## config.mk

```make
export PLATFORM = ihp-sg13g2
export DESIGN_NAME = perip_timer_cmp_flat
export DESIGN_NICKNAME = d
export VERILOG_FILES = /design/src/rtl/perip_timer_cmp_pkg.sv /design/src/rtl/perip_timer_cmp_if.sv /design/src/rtl/perip_timer_cmp_tick.sv /design/src/rtl/perip_timer_cmp.sv /design/src/flat_wrapper.sv
export SDC_FILE = /design/constraint.sdc
export NUM_CORES = 1
export LEC_CHECK = 0
export BUFFER_PORTS_ARGS = -buffer_cell sg13g2_buf_4
export CORE_ASPECT_RATIO = 1.2
export CORE_MARGIN = 20
export CORE_UTILIZATION = 35
export DETAILED_ROUTE_END_ITERATION = 8
export HOLD_SLACK_MARGIN = 0.1
export PLACE_DENSITY = 0.56
export SETUP_SLACK_MARGIN = 0.15
export SLEW_MARGIN = 30
export SYNTH_ARGS = -nofsm -noshare
export SYNTH_HDL_FRONTEND = slang
export SYNTH_HIERARCHICAL = 1
export SYNTH_SLANG_ARGS = --single-unit
export TNS_END_PERCENT = 50
```

## constraint.sdc

```tcl
create_clock -name clk -period 5.1 [get_ports clk]
set_input_delay 0.255 -clock clk [delete_from_list [all_inputs] [get_ports clk]]
set_output_delay 0.255 -clock clk [all_outputs]
set_load 0.01 [all_outputs]
```

## src/rtl/perip_timer_cmp_pkg.sv

```systemverilog
// Shared register map and constants for the memory-mapped machine timer.
package perip_timer_cmp_pkg;

    localparam int DATA_W = 32;

    typedef enum logic [1:0] {
        TIMER_MTIME_LO = 2'd0,
        TIMER_MTIME_HI = 2'd1,
        TIMER_CMP_LO   = 2'd2,
        TIMER_CMP_HI   = 2'd3
    } timer_reg_e;

    localparam logic [63:0] TIMER_CMP_RESET = 64'hFFFF_FFFF_FFFF_FFFF;

endpackage

```

## src/rtl/perip_timer_cmp_if.sv

```systemverilog
// Peripheral bus seen by the timer: one access per cycle while ena is high, plus the irq level.
interface perip_timer_cmp_if;
    import perip_timer_cmp_pkg::*;

    logic              ena;
    logic              rw;
    logic [DATA_W-1:0] addr;
    logic [DATA_W-1:0] wdata;
    logic [DATA_W-1:0] rdata;
    logic              irq;

    modport master (output ena, rw, addr, wdata, input rdata, irq);
    modport slave  (input ena, rw, addr, wdata, output rdata, irq);

endinterface

```

## src/rtl/perip_timer_cmp_tick.sv

```systemverilog
// Prescaler producing a one-cycle enable pulse every CLK_DIV clocks (the 1 us time base).
module perip_timer_tick #(
    parameter int CLK_DIV = 50
) (
    input  logic clk,
    input  logic rst,
    output logic tick
);

    localparam int            PW   = (CLK_DIV > 1) ? $clog2(CLK_DIV) : 1;
    localparam logic [PW-1:0] LAST = PW'(CLK_DIV - 1);

    logic [PW-1:0] prescaler;

    // NOTE: sequential state uses non-blocking assignments so every register samples pre-edge values.
    always_ff @(posedge clk) begin
        if (rst) begin
            prescaler <= '0;
        end else if (tick) begin
            prescaler <= '0;
        end else begin
            prescaler <= prescaler + PW'(1);
        end
    end

    assign tick = (prescaler == LAST);

endmodule

```

## src/rtl/perip_timer_cmp.sv

```systemverilog
// Machine timer: 64-bit mtime/mtimecmp behind a 32-bit bus, atomic mtime read snapshot, level irq.
module perip_timer_cmp
    import perip_timer_cmp_pkg::*;
#(
    parameter int CLK_DIV = 50
) (
    input  logic              clk,
    input  logic              rst,
    perip_timer_cmp_if.slave  bus
);

    logic              tick;
    logic [63:0]       mtime;
    logic [63:0]       mtimecmp;
    logic [DATA_W-1:0] shadow_hi;
    logic [DATA_W-1:0] rdata;
    logic              irq;
    timer_reg_e        sel;
    logic              wr_en;
    logic              rd_en;
    logic              unused_addr_bits;

    perip_timer_tick #(.CLK_DIV(CLK_DIV)) u_tick (
        .clk  (clk),
        .rst  (rst),
        .tick (tick)
    );

    assign sel              = timer_reg_e'(bus.addr[3:2]);
    assign wr_en            = bus.ena & bus.rw;
    assign rd_en            = bus.ena & ~bus.rw;
    assign unused_addr_bits = ^{bus.addr[DATA_W-1:4], bus.addr[1:0]};

    always_ff @(posedge clk) begin
        if (rst) begin
            mtime     <= '0;
            mtimecmp  <= TIMER_CMP_RESET;
            shadow_hi <= '0;
            rdata     <= '0;
            irq       <= 1'b0;
        end else begin
            // A write to either mtime half overrides that cycle's tick; the other half is untouched.
            if (wr_en && sel == TIMER_MTIME_LO) begin
                mtime[31:0] <= bus.wdata;
            end else if (wr_en && sel == TIMER_MTIME_HI) begin
                mtime[63:32] <= bus.wdata;
            end else if (tick) begin
                mtime <= mtime + 64'd1;
            end

            if (wr_en && sel == TIMER_CMP_LO) begin
                mtimecmp[31:0] <= bus.wdata;
            end
            if (wr_en && sel == TIMER_CMP_HI) begin
                mtimecmp[63:32] <= bus.wdata;
            end

            // Reading the low half latches the high half so a two-read sequence is coherent.
            if (rd_en) begin
                case (sel)
                    TIMER_MTIME_LO: begin
                        rdata     <= mtime[31:0];
                        shadow_hi <= mtime[63:32];
                    end
                    TIMER_MTIME_HI: rdata <= shadow_hi;
                    TIMER_CMP_LO:   rdata <= mtimecmp[31:0];
                    TIMER_CMP_HI:   rdata <= mtimecmp[63:32];
                endcase
            end

            irq <= (mtime >= mtimecmp);
        end
    end

    assign bus.rdata = rdata;
    assign bus.irq   = irq;

endmodule
```

## src/flat_wrapper.sv

```systemverilog
// flat-port wrapper written by rule: the top's interface ports become plain ports
module perip_timer_cmp_flat import perip_timer_cmp_pkg::*;
#(
    parameter int CLK_DIV = 50
)
  (clk, rst, bus_ena, bus_rw, bus_addr, bus_wdata, bus_rdata, bus_irq);
  perip_timer_cmp_if bus_i ();
  input  logic clk;
  input  logic rst;
  input wire logic [$bits(bus_i.ena)-1:0] bus_ena;
  input wire logic [$bits(bus_i.rw)-1:0] bus_rw;
  input wire logic [$bits(bus_i.addr)-1:0] bus_addr;
  input wire logic [$bits(bus_i.wdata)-1:0] bus_wdata;
  output wire logic [$bits(bus_i.rdata)-1:0] bus_rdata;
  output wire logic [$bits(bus_i.irq)-1:0] bus_irq;
  assign bus_i.ena = bus_ena;
  assign bus_i.rw = bus_rw;
  assign bus_i.addr = bus_addr;
  assign bus_i.wdata = bus_wdata;
  assign bus_rdata = bus_i.rdata;
  assign bus_irq = bus_i.irq;
  perip_timer_cmp #(.CLK_DIV(CLK_DIV)) u_core (.clk(clk), .rst(rst), .bus(bus_i));
endmodule
```

## ihp-sg13g2_excerpts/config.mk

```make
# From ihp-sg13g2/config.mk (excerpt)
# A value set with ?= is a default, which the design's own settings replace.
export DONT_USE_CELLS += \
sg13g2_lgcp_1 \
sg13g2_sighold \
sg13g2_slgcp_1 \
sg13g2_dfrbp_2
export IO_PLACER_V ?= Metal2
export IO_PLACER_H ?= Metal3
export CORE_MARGIN ?= 17.5
export PLACE_DENSITY ?= 0.65
export MIN_ROUTING_LAYER    ?= Metal2
export MAX_ROUTING_LAYER    ?= Metal5
```

## ihp-sg13g2_excerpts/tech.lef

```lef
# From ihp-sg13g2/lef/sg13g2_tech.lef (excerpt)
LAYER Metal2
  TYPE ROUTING ;
  DIRECTION VERTICAL ;
  PITCH 0.48 ;
  WIDTH 0.20 ;
END Metal2
LAYER Metal3
  TYPE ROUTING ;
  DIRECTION HORIZONTAL ;
  PITCH 0.42 ;
  WIDTH 0.20 ;
END Metal3
LAYER Metal4
  TYPE ROUTING ;
  DIRECTION VERTICAL ;
  PITCH 0.48 ;
  WIDTH 0.20 ;
END Metal4
LAYER Metal5
  TYPE ROUTING ;
  DIRECTION HORIZONTAL ;
  PITCH 0.42 ;
  WIDTH 0.20 ;
END Metal5
# From ihp-sg13g2/lef/sg13g2_stdcell.lef (excerpt)
SITE CoreSite
  CLASS CORE ;
  SIZE 0.48 BY 3.78 ;
END CoreSite
```

## ihp-sg13g2_excerpts/setRC.tcl

```tcl
# From ihp-sg13g2/setRC.tcl (excerpt)
# kohm/um and pF/um, for estimates until the routed wires are extracted.
set_layer_rc -layer Metal2 -resistance 2.53519E-03 -capacitance 1.69121E-04
set_layer_rc -layer Metal3 -resistance 1.54329E-03 -capacitance 1.82832E-04
set_layer_rc -layer Metal4 -resistance 6.31424E-04 -capacitance 1.66454E-04
set_layer_rc -layer Metal5 -resistance 6.84051E-04 -capacitance 8.57431E-05
set_wire_rc -signal -resistance 2.07259E-03 -capacitance 1.73072E-04
set_wire_rc -clock -resistance 2.48603E-03 -capacitance 1.44812E-04
```

## ihp-sg13g2_excerpts/cells.lib

```liberty
/* Excerpt of the cell library that the flow read, with its values unchanged. Cells: for some kinds
   of gate, the type with the most instances after synthesis of run 1. It also covers part of the
   worst setup path after layout of run 1. Delay tables are given for some arcs of that path. Where
   several tables fit an arc's edges, the slowest sets its delay; tables that set no delay on this
   path are left out. Further tables are examples, with their first few index points only. Other
   cells, attributes and tables are omitted. */
/* ihp-sg13g2/lib/sg13g2_stdcell_typ_1p20V_25C.lib */
library (sg13g2_stdcell_typ_1p20V_25C) {
  delay_model : table_lookup;
  capacitive_load_unit (1,pf);
  leakage_power_unit : "1pW";
  time_unit : "1ns";
  voltage_unit : "1V";
  nom_temperature : 25;
  nom_voltage : 1.2;
  operating_conditions (sg13g2_stdcell_typ_1p20V_25C) {
    process : 1;
    temperature : 25;
    voltage : 1.2;
  }
  lu_table_template (TIMING_DELAY_7x7ds1) {
    variable_1 : input_net_transition;
    variable_2 : total_output_net_capacitance;
  }
  power_lut_template (passive_POWER_7x1ds1) {
    variable_1 : input_transition_time;
  }
  cell (sg13g2_a21o_1) {
    area : 12.7008;
    pin (X) {
      direction : "output";
      function : "((A1*A2)+B1)";
      timing () {
        related_pin : "A2";
        timing_sense : positive_unate;
        timing_type : combinational;
        when : "!B1";
        cell_rise (TIMING_DELAY_7x7ds1) {
          index_1 ("0.0186, 0.0966, 0.174, 0.3294, 0.6408, 1.263, 2.5074");
          index_2 ("0.001, 0.0234, 0.039, 0.0648, 0.108, 0.18, 0.3");
          values ( \
            "0.0846909, 0.155278, 0.199183, 0.271057, 0.390935, 0.59023, 0.922085", \
            "0.117911, 0.188922, 0.232824, 0.304773, 0.424575, 0.62442, 0.95584", \
            "0.142171, 0.214277, 0.258252, 0.330322, 0.450171, 0.649512, 0.981379", \
            "0.17877, 0.252846, 0.296815, 0.3688, 0.488619, 0.687889, 1.01985", \
            "0.232075, 0.311295, 0.355585, 0.427341, 0.546953, 0.74658, 1.07855", \
            "0.304253, 0.394796, 0.439326, 0.510855, 0.629981, 0.829792, 1.16153", \
            "0.400099, 0.509819, 0.556676, 0.629451, 0.749362, 0.949057, 1.28164" \
          );
        }
      }
    }
    pin (A1) {
      direction : "input";
      capacitance : 0.00271758;
    }
    pin (A2) {
      direction : "input";
      capacitance : 0.00280734;
    }
    pin (B1) {
      direction : "input";
      capacitance : 0.00263163;
    }
  }
  cell (sg13g2_a21oi_1) {
    area : 9.072;
    cell_leakage_power : 114.477;
    pin (Y) {
      direction : "output";
      function : "!((A1*A2)+B1)";
    }
    pin (A1) {
      direction : "input";
      capacitance : 0.00301392;
    }
    pin (A2) {
      direction : "input";
      capacitance : 0.00304949;
    }
    pin (B1) {
      direction : "input";
      capacitance : 0.00287829;
    }
  }
  cell (sg13g2_and4_1) {
    area : 14.5152;
    pin (X) {
      direction : "output";
      function : "(A*B*C*D)";
      timing () {
        related_pin : "B";
        timing_sense : positive_unate;
        timing_type : combinational;
        cell_rise (TIMING_DELAY_7x7ds1) {
          index_1 ("0.0186, 0.0966, 0.174, 0.3294, 0.6408, 1.263, 2.5074");
          index_2 ("0.001, 0.0234, 0.039, 0.0648, 0.108, 0.18, 0.3");
          values ( \
            "0.127583, 0.210797, 0.255763, 0.328406, 0.44857, 0.647727, 0.979931", \
            "0.157046, 0.240545, 0.285983, 0.35858, 0.478557, 0.678141, 1.0117", \
            "0.18056, 0.26552, 0.311143, 0.383898, 0.504006, 0.703886, 1.036", \
            "0.217087, 0.304998, 0.350972, 0.42413, 0.544678, 0.744496, 1.07682", \
            "0.270831, 0.3647, 0.411112, 0.48413, 0.604255, 0.804193, 1.13718", \
            "0.345623, 0.453648, 0.501508, 0.574126, 0.69408, 0.894551, 1.22651", \
            "0.453219, 0.583462, 0.636456, 0.712449, 0.833553, 1.03429, 1.36555" \
          );
        }
      }
    }
    pin (A) {
      direction : "input";
      capacitance : 0.00236977;
    }
    pin (B) {
      direction : "input";
      capacitance : 0.00249579;
    }
    pin (C) {
      direction : "input";
      capacitance : 0.00249119;
    }
    pin (D) {
      direction : "input";
      capacitance : 0.00249915;
    }
  }
  cell (sg13g2_buf_1) {
    area : 7.2576;
    cell_leakage_power : 110.317;
    pin (X) {
      direction : "output";
      function : "A";
    }
    pin (A) {
      direction : "input";
      capacitance : 0.00226339;
    }
  }
  cell (sg13g2_dfrbpq_1) {
    area : 48.9888;
    cell_leakage_power : 510.516;
    pin (Q) {
      direction : "output";
      function : "IQ";
    }
    pin (CLK) {
      direction : "input";
      capacitance : 0.00276968;
      internal_power () {
        rise_power (passive_POWER_7x1ds1) {
          index_1 ("0.0186, 0.0966");
          values ( \
            "0.0110468, 0.0106605" \
          );
        }
      }
    }
    pin (D) {
      direction : "input";
      capacitance : 0.00141962;
    }
    pin (RESET_B) {
      direction : "input";
      capacitance : 0.00508666;
    }
    ff (IQ,IQN) {
      clear : "RESET_B'";
      clocked_on : "CLK";
      next_state : "D";
    }
  }
  cell (sg13g2_nand2_1) {
    area : 7.2576;
    cell_leakage_power : 81.2456;
    pin (Y) {
      direction : "output";
      function : "!(A*B)";
    }
    pin (A) {
      direction : "input";
      capacitance : 0.00288593;
    }
    pin (B) {
      direction : "input";
      capacitance : 0.00297812;
    }
  }
  cell (sg13g2_nor2_1) {
    area : 7.2576;
    cell_leakage_power : 82.9235;
    pin (Y) {
      direction : "output";
      function : "!(A+B)";
    }
    pin (A) {
      direction : "input";
      capacitance : 0.00304068;
    }
    pin (B) {
      direction : "input";
      capacitance : 0.00291906;
    }
  }
  cell (sg13g2_nor4_2) {
    area : 21.7728;
    pin (Y) {
      direction : "output";
      function : "!(A+B+C+D)";
      timing () {
        related_pin : "B";
        timing_sense : negative_unate;
        timing_type : combinational;
        cell_rise (TIMING_DELAY_7x7ds1) {
          index_1 ("0.0186, 0.0966, 0.174, 0.3294, 0.6408, 1.263, 2.5074");
          index_2 ("0.001, 0.0468, 0.078, 0.1296, 0.216, 0.36, 0.6");
          values ( \
            "0.106402, 0.381209, 0.565723, 0.870422, 1.38039, 2.23012, 3.64633", \
            "0.131772, 0.407908, 0.592791, 0.898184, 1.40872, 2.25888, 3.6756", \
            "0.148284, 0.429142, 0.614416, 0.91995, 1.43094, 2.28123, 3.69725", \
            "0.171035, 0.469407, 0.655678, 0.961455, 1.47611, 2.32276, 3.73989", \
            "0.198486, 0.541047, 0.735455, 1.04524, 1.55715, 2.40812, 3.82583", \
            "0.229612, 0.652975, 0.869757, 1.19948, 1.724, 2.5772, 3.99471", \
            "0.283305, 0.82364, 1.08197, 1.45514, 2.02385, 2.90841, 4.33699" \
          );
        }
      }
    }
    pin (A) {
      direction : "input";
      capacitance : 0.00575888;
    }
    pin (B) {
      direction : "input";
      capacitance : 0.00571716;
    }
    pin (C) {
      direction : "input";
      capacitance : 0.00567206;
    }
    pin (D) {
      direction : "input";
      capacitance : 0.00553397;
    }
  }
}
```

Cells and area after synthesis of run 1, for the excerpt's cell types:

Cells by type
* nand2_1: number 205, total area 1487.8 µm²
* dfrbpq_1: number 199, total area 9748.8 µm²
* nor2_1: number 140, total area 1016.1 µm²
* buf_1: number 120, total area 870.9 µm²
* a21oi_1: number 113, total area 1025.1 µm²
* a21o_1: number 18, total area 228.6 µm²
* and4_1: number 9, total area 130.6 µm²
* nor4_2: number 2, total area 43.5 µm²
* other types (27): number 641, total area 7324.2 µm²
* all cells: number 1447, total area 21875.7 µm²

Slew, load and delay along the final worst setup path of run 1:

With extracted wires. A load is pins plus wire; the timer also models wire resistance, so a delay can differ from the table's value at that load.

* path type: register to register
* clock arrival at the launching flip-flop: 0.3748 ns

Arcs
* dfrbpq_1: timing arc CLK -> Q, transitions rise -> rise, wire delay to the input 0.0000 ns, input slew 0.0274 ns, output load 0.0365 pF, arc delay 0.2620 ns, arrival at the output 0.6367 ns
* and4_1: timing arc B -> X, transitions rise -> rise, wire delay to the input 0.0005 ns, input slew 0.1531 ns, output load 0.0406 pF, arc delay 0.3080 ns, arrival at the output 0.9452 ns
* and4_1: timing arc D -> X, transitions rise -> rise, wire delay to the input 0.0019 ns, input slew 0.1792 ns, output load 0.0169 pF, arc delay 0.2489 ns, arrival at the output 1.1959 ns
* nand4_1: timing arc D -> Y, transitions rise -> fall, wire delay to the input 0.0004 ns, input slew 0.0923 ns, output load 0.0297 pF, arc delay 0.3376 ns, arrival at the output 1.5340 ns
* nor4_2: timing arc B -> Y, transitions fall -> rise, wire delay to the input 0.0003 ns, input slew 0.3582 ns, output load 0.0292 pF, arc delay 0.3596 ns, arrival at the output 1.8938 ns
* nand4_1: timing arc D -> Y, transitions rise -> fall, wire delay to the input 0.0008 ns, input slew 0.3114 ns, output load 0.0267 pF, arc delay 0.3757 ns, arrival at the output 2.2703 ns
* nor4_2: timing arc D -> Y, transitions fall -> rise, wire delay to the input 0.0004 ns, input slew 0.3254 ns, output load 0.0145 pF, arc delay 0.2233 ns, arrival at the output 2.4941 ns
* a21o_1: timing arc A2 -> X, transitions rise -> rise, wire delay to the input 0.0002 ns, input slew 0.2085 ns, output load 0.0035 pF, arc delay 0.1585 ns, arrival at the output 2.6527 ns
* a221oi_1: timing arc B1 -> Y, transitions rise -> fall, wire delay to the input 0.0000 ns, input slew 0.0333 ns, output load 0.0037 pF, arc delay 0.0634 ns, arrival at the output 2.7161 ns

* arrival time: 2.7162 ns
* required time: 5.3470 ns
* slack: 2.6308 ns

==> results of run 1 <==
-- metal layers --
layer   track usage [%]  part of all wire [%]  vias up
Metal3            11.89                    44      132
Metal4                0                   1.8        0
Metal2            18.85                    54     4666
Metal5                0                     0        -
Metal1                -                     -     5529
-- registers in the layout, indices dropped and copies added (netlist names) --
name and cells:
u_core/bus.irq 1, u_core/u_tick/prescaler 6, u_core/mtime 64, u_core/bus.rdata 32, u_core/mtimecmp 64, u_core/shadow_hi 32
-- worst max-delay path: cells and delay by family, from the launching register on --
family	cells	cell delay [ns]
simple gates	6	1.86
flops	1	0.26
compound gates	2	0.22
-- placed cells by master, fill, tap and decap left out, types with 70 or more instances in the layout --
master / n
buf_4: 70
nor2b_1: 70
nand2b_1: 84
o21ai_1: 89
a21oi_1: 113
dfrbpq_1: 199
tiehi: 199
nor2_1: 140
nand2_1: 205
buf_1: 109
-- cell families after synthesis --
group / synth area share, %
mux: 5.740
xor+xnor: 3.848
buf+inv: 6.279
compound gates: 11.18
simple gates: 28.32
flops: 44.56
other cells: 0.06635
-- path summary, 6_finish.rpt --
path / startpoint / end / depth (start not counted)
hold / removal: bus_rw / u_core/bus.rdata[2]$_SDFFE_PP0P_ / 4
hold reg to reg: u_core/shadow_hi[5]$_SDFFE_PP0P_ / u_core/shadow_hi[5]$_SDFFE_PP0P_ / 2
setup reg to reg: u_core/mtime[21]$_SDFFE_PP0P_ / u_core/mtime[61]$_SDFFE_PP0P_ / 8
setup / recovery: u_core/mtime[21]$_SDFFE_PP0P_ / u_core/mtime[61]$_SDFFE_PP0P_ / 8
-- Yosys cell counts, drive strengths merged --
| cell type | number |
|---|---|
| and4 | 10 |
| xnor2 | 37 |
| mux2 | 2 |
| a221oi | 16 |
| buf | 140 |
| nand3b | 2 |
| nand2 | 205 |
| or2 | 3 |
| and3 | 9 |
| nand2b | 84 |
| nor4 | 20 |
| nand3 | 54 |
| a22oi | 14 |
| or3 | 2 |
| and2 | 21 |
| nor3 | 69 |
| dfrbpq | 199 |
| mux4 | 32 |
| xor2 | 21 |
| or4 | 5 |
| inv | 41 |
| nor2b | 70 |
| nor2 | 140 |
| o21ai | 89 |
| nand4 | 29 |
| a21oi | 113 |
| tiehi | 2 |
| a21o | 18 |
-- report_power, final --
group | switching [mW] | total (mW) | internal, mW
Clock | 0.495 | 1.43 | 0.936
Combinational | 0.124 | 0.237 | 0.113
Sequential | 0.0281 | 2.12 | 2.10
-- area by class of cell --
cell class | instances | area share, %
Clock inverter | 7 | 0.1462
Multi-Input combinational cell | 1065 | 41.21
Tie cell | 199 | 5.542
Clock buffer | 49 | 5.772
Timing Repair Buffer | 213 | 9.065
Sequential cell | 199 | 37.41
Inverter | 41 | 0.8564
-- metrics by stage --
step / instance area (um^2) / setup WS (ns) / hold WS, ns
finish: 26060 / 2.631 / 0.1998
global route: 26060 / 2.455 / 0.1909
CTS: 26060 / 2.654 / 0.1896
detailed placement: 23960 / 2.644 / 0.2913
global placement: 23960 / 2.635 / 0.2861
floorplan: 23310 / 3.299 / 0.2742
-- timing repair --
item,4_1_cts,5_1_grt
hold endpoints to repair,103,0
hold buffers,34,0
endpoints found under the setup margin,0,0
==> flow_metrics.tcl, run 1 <==
set metrics [dict create \
    nNetsFinal 1836 \
    synth.avg_cell_area_um2 15.12 \
    hpwl_um 37800 \
    worstMarginPinSlew_ns 0.6678 \
    crit_type "reg -> reg" \
    drt_first_pass_iters 4 \
    setup_tns_ns 0 \
    tap_cells 0 \
    syn2layout_area_growth_pct 19.13 \
    die_h_um 313.9 \
    power.density_mw_per_mm2 145.6 \
    grt_use_total_pct 7.499 \
    clock_sinks 199 \
    yosys-top-cells-area "dfrbpq_1, nand2_1, mux4_1, a21oi_1, nor2_1" \
    die_w_um 268.2 \
    multi_input_area_mm2 0.01074 \
    cts_tree "done" \
    seqCellArea_mm2 0.009749 \
    coreArea_mm2 0.06119 \
    viasPerCell 5.825 \
    finalHoldViolCount 0 \
    path_cells "and4_1, and4_1, nand4_1, nor4_2, nand4_1, nor4_2, a21o_1, a221oi_1" \
    fin_crit_ns 2.469 \
    cts_setup_buffers 0 \
    max_stage_delay_ns 0.38 \
    initial_core_util_pct 35.75 \
    leakage_nw 2318 \
    ys_ff_latch 199 \
    clk_latency_ns 0.38 \
    worstPathRequired_ns 5.35 \
    h-tree-depth 5 \
    grt_pass1_wl_um 74220 \
    status "finished with violations" \
    netlist_instances 1447 \
    fmax_mhz 405.0 \
    finalMaxSlewViolations 0 \
    rsz0062_at_grt "no" \
    grt-ovfl-total 0 \
    grt_antenna_before_repair 0 \
    gp_congestion 0.4798 \
    wl_per_cell_um 26.72 \
    cts_buffers 49 \
    final_core_util_pct 42.59 \
    slew_headroom_pct 73.37 \
    cts-resized-gates 0 \
    grt_pass1_vias 10735 \
    path_max_fanout 7 \
    violations "max-fanout violations" \
    cp.arrival_ns 2.72 \
    wirelength_um 47370 \
    yosysTopAreaCell "dfrbpq_1" \
    routed-via-count 10327 \
    ir_drop_v 0.004771 \
    cts_root_buf "buf_8" \
    max_cap_violations 0 \
    hold_class "in -> reg" \
    fillCellCount 3820 \
    metal4WireLength_um 859 \
    seq_area_frac_synth_pct 44.56 \
    critPathSlowestCell "nand4_1" \
    r2r_slack_ns 2.63 \
    final_cells 1773 \
    drive_above_1_share_pct 7.107 \
    finalPower_mw 3.794 \
    rows 71 \
    wl_metal3_um 20820 \
    max-clock-path-buffers 3 \
    placed_cells 1683 \
    fp.dieArea_mm2 0.08419 \
    finClkSkew_ns 0.009012 \
    synth_area_mm2 0.02188 \
    cp-end-kind "register" \
    ys.warnings.count 5 \
    crit_path_start_kind "register" \
    drtAntennaViolNets 0 \
    first_iter_violations 420 \
    finalCritPeriodShare_pct 48.42 \
    grt_start_max_net_pins 17 \
    io_buffers 70 \
    drv_fanout 1 \
    ios 101 \
    yosysTopAreaCellShare_pct 44.56 \
    drc 0 \
    path_clk_slew_ns 0.03 \
    diodes 0 \
    wl_metal2_um 25680 \
    yosysUniqueCellTypes 35 \
    finalSetupViolCount 0 \
]
Note: power is estimated with default switching activity, not from simulation.
==> run 2: changes to the inputs <==
clock period = 2.28 ns   (was 5.1 ns; I/O delays follow)
==> run 2 against run 1 <==
  * The run still ends with max-fanout violations unresolved
  * Sequential share of layout area fell by 0.39 points
  * Die area did not move
  * Hold slack got worse by 0.032 ns
  * Clock skew fell by 0.0019 ns
==> flow_metrics.tcl, run 2 (synthesis results as in run 1) <==
set metrics [dict create \
    status "finished with violations" \
    violations "max-fanout violations" \
    finalSetupViolCount 0 \
    h-tree-depth 5 \
    stdcell_area_mm2 0.02633 \
    finalPower_mw 8.510 \
    leakage_nw 2302 \
    path_cells "and4_2, and4_1, nand4_1, nor4_2, buf_1, nand4_1, buf_2, nor4_2, o21ai_1, a221oi_1" \
    fp.dieArea_mm2 0.08419 \
    drt_first_pass_iters 4 \
    initial_core_util_pct 35.75 \
    hold_depth 5 \
    nNetsFinal 1869 \
    final_common_cell "nand2_1" \
    slew_headroom_pct 83.12 \
    reg2reg_depth 10 \
    drv_fanout 1 \
    rsz0062_at_grt "yes" \
    reg_top3 "u_core/mtime (64), u_core/mtimecmp (64)" \
    setup_tns_ns 0 \
    first_iter_violations 589 \
    fillCellCount 3799 \
    die_w_um 268.2 \
    ir_drop_v 0.007694 \
    clkPwrFrac_pct 37.9 \
    max_cap_violations 0 \
    clock_sinks 199 \
    gp_congestion 0.4820 \
    grt_antenna_before_repair 0 \
    hold_class "in -> reg" \
    cp.arrival_ns 2.24 \
    seqPwrFrac_pct 55.8 \
    drive_above_1_share_pct 7.586 \
    finalMaxSlewViolations 0 \
    fmax_mhz 499.6 \
    coreArea_mm2 0.06119 \
    power.density_mw_per_mm2 323.2 \
    worstPathRequired_ns 2.52 \
    cts_buffers 49 \
    grt_use_total_pct 7.644 \
    critPathSlowestCell "and4_2" \
    mostFrequentLayoutCells "nand2_1, dfrbpq_1, tiehi, nor2_1, buf_1" \
    finalCritPeriodShare_pct 87.79 \
    max-clock-path-buffers 3 \
    syn2layout_area_growth_pct 20.38 \
    grt_pass1_vias 10827 \
    internal_power_mw 7.039 \
    hold_slack_ns 0.1681 \
    worstMarginPinSlew_ns 0.4233 \
    diodes 0 \
    wirelength_um 48360 \
    path_clk_slew_ns 0.03 \
    drtAntennaViolNets 0 \
    wl_per_cell_um 26.77 \
    grt_pass1_wl_um 75170 \
    cts_root_buf "buf_8" \
    comb_power_share_pct 6.3 \
    cp-end-kind "register" \
    ios 101 \
    cts_tree "done" \
    crit_type "reg -> reg" \
    clk_latency_ns 0.38 \
    switching_share_pct 17.27 \
    path_max_fanout 6 \
    finClkSkew_ns 0.007114 \
    finalHoldViolCount 0 \
    drc 0 \
    hpwl_um 38160 \
    io_buffers 70 \
    grt-ovfl-total 0 \
    postPlaceCellArea_mm2 0.02414 \
    viasPerCell 5.836 \
    die_h_um 313.9 \
    fin_crit_ns 2.002 \
    crit_path_start_kind "register" \
    grt_start_max_net_pins 17 \
    max_stage_delay_ns 0.27 \
    routed-via-count 10539 \
    rows 71 \
    power_switching_mw 1.469 \
    tap_cells 0 \
]
-- run 2: cell count changes in the layout (fill, tap and decap cells not counted), sizes merged --
| cell | delta |
|---|---|
| dlygate4sd3 | +1 |
| buf | +32 |
-- run 2: area by class of cell --
type	count	area, um^2	area share, %
Tie cell	199	1444	5.484
Inverter	41	223.2	0.8475
Multi-Input combinational cell	1065	10750	40.82
Clock inverter	7	38.10	0.1447
Clock buffer	49	1504	5.712
Sequential cell	199	9749	37.02
Timing Repair Buffer	246	2627	9.977
-- run 2: power groups by stage --
stage,combinational [mW],sequential (mW),clock (mW)
after floorplan,0.336,4.76,0
after global placement,0.498,4.79,0
after detailed placement,0.502,4.79,0
after CTS,0.542,4.75,3.27
after global routing,0.599,4.76,3.41
final,0.537,4.75,3.22
-- run 2: metrics by stage --
step | cells | utilization, % | setup WS (ns)
finish | 1806 | 43.04 | 0.2785
global route | 1806 | 43.04 | 0.1232
CTS | 1796 | 42.90 | 0.1799
detailed placement | 1705 | 39.45 | 0.2069
global placement | 1705 | 39.45 | 0.2443
floorplan | 1644 | - | 0.4795
-- run 2: worst max-delay path: cells and delay by family, from the launching register on --
kind / cells / cell delay, ns
AOI/OAI and AO/OA: 2 / 0.22
and+or+nand+nor: 6 / 1.16
buffers and inverters: 2 / 0.24
DFF: 1 / 0.24
-- run 2: repair_timing --
| item | CTS | global route |
|---|---|---|
| hold buffers | 35 | 0 |
| setup buffers | 0 | 10 |
| setup endpoints to repair | 0 | 14 |
| resized for setup | 0 | 2 |
| hold endpoints to repair | 140 | 0 |
-- run 2: final timing paths --
check,from,to,slack [ns]
setup / recovery,u_core/mtime[22]$_SDFFE_PP0P_,u_core/mtime[62]$_SDFFE_PP0P_,0.28
hold / removal,bus_addr[2],u_core/mtimecmp[30]$_SDFFE_PP1P_,0.17
setup reg to reg,u_core/mtime[22]$_SDFFE_PP0P_,u_core/mtime[62]$_SDFFE_PP0P_,0.28
hold reg to reg,u_core/bus.rdata[6]$_SDFFE_PP0P_,u_core/bus.rdata[6]$_SDFFE_PP0P_,0.30
-- run 2: routing by layer --
metal	track usage [%]	up-vias	routed length, um
Metal5	0	-	0
Metal3	12.13	194	21310
Metal2	19.20	4739	25910
Metal4	0	0	1140
Metal1	-	5606	-
